File: config.mk
export PLATFORM = ihp-sg13g2
export DESIGN_NAME = lfsr8
export DESIGN_NICKNAME = d
export VERILOG_FILES = /design/src/rtl/flop_bist_pkg.sv /design/src/rtl/lfsr8.sv
export SDC_FILE = /design/constraint.sdc
export NUM_CORES = 1
export LEC_CHECK = 0
export BUFFER_PORTS_ARGS = -buffer_cell sg13g2_buf_2
export CELL_PAD_IN_SITES_DETAIL_PLACEMENT = 1
export CELL_PAD_IN_SITES_GLOBAL_PLACEMENT = 1
export CORE_AREA = 20 20 83 86
export DETAILED_ROUTE_END_ITERATION = 8
export DIE_AREA = 0 0 103 106
export PLACE_DENSITY = 0.46
export SLEW_MARGIN = 20
export SYNTH_ARGS = -nofsm -noshare
export SYNTH_HDL_FRONTEND = slang
export SYNTH_SLANG_ARGS = --single-unit
File: constraint.sdc
create_clock -name clk -period 0.8 [get_ports clk]
set_input_delay 0.04 -clock clk [delete_from_list [all_inputs] [get_ports clk]]
set_output_delay 0.04 -clock clk [all_outputs]
set_load 0.01 [all_outputs]
File: src/rtl/flop_bist_pkg.sv
// Shared definitions for the flop BIST checker: FSM states, LFSR constants
// and the error counter width.
package flop_bist_pkg;

  typedef enum logic [1:0] {
    ST_IDLE  = 2'd0,
    ST_DRIVE = 2'd1,
    ST_FLUSH = 2'd2,
    ST_DONE  = 2'd3
  } bist_state_e;

  // Pattern generator seed, reloaded at the start of every run.
  localparam logic [7:0] LFSR_SEED = 8'hA5;

  // Feedback taps for x^8+x^6+x^5+x^4+1 in a right-shifting register
  // whose output is bit 0: bits 0, 2, 3 and 4 feed the new bit 7.
  localparam logic [7:0] LFSR_TAPS = 8'h1D;

  localparam int                ERR_W   = 8;
  localparam logic [ERR_W-1:0]  ERR_MAX = '1;

  // One Fibonacci step: shift right, parity of the tapped bits enters at the top.
  function automatic logic [7:0] lfsr_step(input logic [7:0] cur);
    return {^(cur & LFSR_TAPS), cur[7:1]};
  endfunction

endpackage

File: src/rtl/lfsr8.sv
// 8-bit Fibonacci LFSR pattern source. bit_out is the value bit 0 of the
// register takes after the current edge, so the owner can register it in
// the same cycle the LFSR is loaded or advanced.
module lfsr8
  import flop_bist_pkg::*;
(
  input  logic clk,
  input  logic rst_n,
  input  logic load,
  input  logic advance,
  output logic bit_out
);

  logic [7:0] lfsr_q;
  logic [7:0] lfsr_d;

  // Next register value: reload wins over advance, otherwise hold.
  always_comb begin
    lfsr_d = lfsr_q;
    if (load) begin
      lfsr_d = LFSR_SEED;
    end else if (advance) begin
      lfsr_d = lfsr_step(lfsr_q);
    end
  end

  // LFSR register, seeded during reset.
  always_ff @(posedge clk or negedge rst_n) begin
    if (!rst_n) begin
      lfsr_q <= LFSR_SEED;
    end else begin
      lfsr_q <= lfsr_d;
    end
  end

  assign bit_out = lfsr_d[0];

endmodule

==> flow_summary.ini <==
[cts]
htree_num_levels = 1
clk_transition_reported_paths_ns = 0.05
post_cts_resize_count = 0
tritoncts_buffers = 3
cts-hold-fix-buffers = 0
cts_setup_buffers = 0
cts-root-buf = sg13g2_buf_2
cts_tree = built
clk_latency_ns = 0.15
cts.path.max_buffers = 2
clock-sinks = 8

[synthesis]
synth-compound-area-share = 0.108
avgSynthCellArea_um2 = 17.7
combinational_family_with_the_most_area_after_synthesis = simple AND/OR/NAND/NOR gates
netlist_instances = 38
synth.ff_latch_count = 8
postSynthNetCount = 42
seq_area_frac_synth = 0.582
post_synth_num_cell_types = 11
muxShareOfSynthArea = 0
yosysWarningCount = 1
synth_xor_xnor_area_share = 0.0647
yosys.area_share.simple = 0.216
syn_area_um2 = 673

[power_and_ir_drop]
p_per_area_nw_per_um2 = 1100
switching_share = 0.160
relative_contribution_of_sequential_cells_to_total_power = 0.715
relative_contribution_of_the_clock_network_to_total_power = 0.198
net_load_switching_power_mw = 0.131
share_comb_of_total_power = 0.087
static_leakage_power_nw = 186
ir_drop_mv = 2.09
power_report.internal_total_mw = 0.685

[worst_setup_path]
timing.setup.critical_path_class = flop to output pin
reg2reg_slack_ns = 0.16
critical-path-slowest-cell = sg13g2_dfrbpq_1
cp_top_family = flip-flops
maximum_cell_stage_delay_along_the_critical_path_ns = 0.20
worstReg2RegStart = lfsr_q[3]
wp_buf_inv = 2
rr_worst_depth = 3
end_kind = output pin
critical_path.cell_chain = nand2b_1 > a21oi_1 > inv_1 > buf_2
path_max_fanout = 2
critical_path_source_type = flop
critPathRequiredTime_ns = 0.76
r2r_end = lfsr_q[7]
cp.depth = 4
critical_path_arrival_ns = 0.64

[cells_and_area]
nFillCells = 291
layout.area.seq_um2 = 392
final_net_count = 53
final_layout_size_suffix_gt1_frac = 0.149
largest_register = lfsr_q
diodes = 0
finalNonFillerCells = 47
reg_top3 = lfsr_q: 8 flops
multi_input_combinational_cell_area_um2 = 261
most-common-layout-cells = sg13g2_nand2b_1, sg13g2_dfrbpq_1, sg13g2_buf_2
layout.cell_area.non_filler_um2 = 744
final_standard_cell_utilization_of_the_core = 0.197
final_common_cell = sg13g2_nand2b_1
largest_register_ffs = 8
syn2layout_area_growth_pct = 10.5

[sta]
fmax_ghz = 1.48
slew_at_the_pin_closest_to_its_max_slew_limit_ns = 0.138
setup_repair_after_global_routing_missed_its_margin = false
hold_viol = 0
setup_viol_count_final = 0
timing.final.max_slew_violations = 0
final.period_utilization = 0.845
pins_over_their_fanout_limit = 0
min_period_ns = 0.676
worst_skew_ns = 0.00278
tns_ns = 0
max_slew_margin = 0.945
timing.hold.ws_ns = 0.0468

[placement]
routabilityCongestion = 0.475
post_place_cell_area_um2 = 717
dp.final_hpwl_um = 777
dpl.cell_count = 44
port-buffer-count = 4

[routing]
via_count = 266
drc = 0
drtIter0Drc = 3
drt_wl_total_mm = 1.05
routed_wire_length_per_instance_um = 22.4
firstDrtPassIters = 3
drt.antenna.violating_nets = 0
post_drt_via_cell_ratio = 5.66

[die]
ioPinCount = 5
die_width_um = 103
initial_utilization = 0.178
std_cell_rows = 16
fp.dieH_um = 106
design.die.area_um2 = 10900
tap-cell-count = 0
placeableCoreArea_um2 = 3770

[global_routing]
grt_start_max_net_pins = 9
grt_pass1_wl_mm = 1.78
grtUsageTotal = 0.0166
grt-ovfl-total = 0
initial_antenna_violation_count = 0
vias_in_the_first_global_route = 309

[run]
max_cap_viol_count = 0

[min_path]
min_delay_worst_endpoint = lfsr_q[1]
holdCritPathClass = input pin to flop
min-delay-start = load
whs_path_depth = 2

[outcome]
result_of_the_run = completed
cells by family (layout without fill, tap and decap cells):
logic type	count (synthesis)	in the layout
DFF	8	8
buffers and inverters	2	11
xor gates and xnor gates	3	3
AOI/OAI and AO/OA	8	8
and+or+nand+nor	17	17
layout make-up:
| class | count | share of cell area |
|---|---|---|
| inverter | 1 | 0.00732 |
| clock buffer | 3 | 0.0366 |
| multi-input combinational | 28 | 0.351 |
| timing repair buffer | 7 | 0.0780 |
| sequential | 8 | 0.527 |
stage by stage:
stage / total power [mW] / worst slack, ns
floorplan: 0.637 / 0.210
global placement: 0.664 / 0.166
detailed placement: 0.664 / 0.174
CTS: 0.826 / 0.109
global route: 0.858 / 0.0660
finish: 0.816 / 0.124
how the worst max path moves through the flow:
stage               startpoint        end  slack [ns]
floorplan            lfsr_q[3]  lfsr_q[7]        0.21
global placement     lfsr_q[3]  lfsr_q[7]        0.17
detailed placement   lfsr_q[3]  lfsr_q[7]        0.17
CTS                  lfsr_q[0]    bit_out        0.11
global route         lfsr_q[0]    bit_out        0.07
finish               lfsr_q[0]    bit_out        0.12
routing by layer:
layer | share of wire | vias up | routed length, µm | global-route usage
Metal1 | - | 148 | - | -
Metal2 | 0.50 | 118 | 522 | 0.0368
Metal3 | 0.50 | 0 | 529 | 0.0303
Metal4 | 0 | 0 | 0 | 0
Metal5 | 0 | - | 0 | 0
worst register-to-register path, stage by stage, from the launching register on:
cell and delay [ns]:
sg13g2_dfrbpq_1 0.21, sg13g2_xor2_1 0.13, sg13g2_xnor2_1 0.09, sg13g2_o21ai_1 0.08
power by group through the flow:
stage,registers [mW],logic (mW),clock network (mW)
2_1_floorplan,0.589,0.0484,0
3_3_place_gp,0.592,0.0724,0
3_5_place_dp,0.592,0.0720,0
4_1_cts,0.584,0.0724,0.170
5_1_grt,0.584,0.0814,0.192
6_report,0.584,0.0710,0.161
cells in the mapped netlist (all sizes together):
cell / number / share of area
a21oi: 5 / 0.067
buf: 1 / 0.022
dfrbpq: 8 / 0.58
inv: 1 / 0.0081
nand2: 3 / 0.032
nand2b: 11 / 0.15
nor2: 2 / 0.022
nor2b: 1 / 0.013
o21ai: 3 / 0.040
xnor2: 2 / 0.043
xor2: 1 / 0.022
Note: power is estimated with default switching activity, not from simulation.
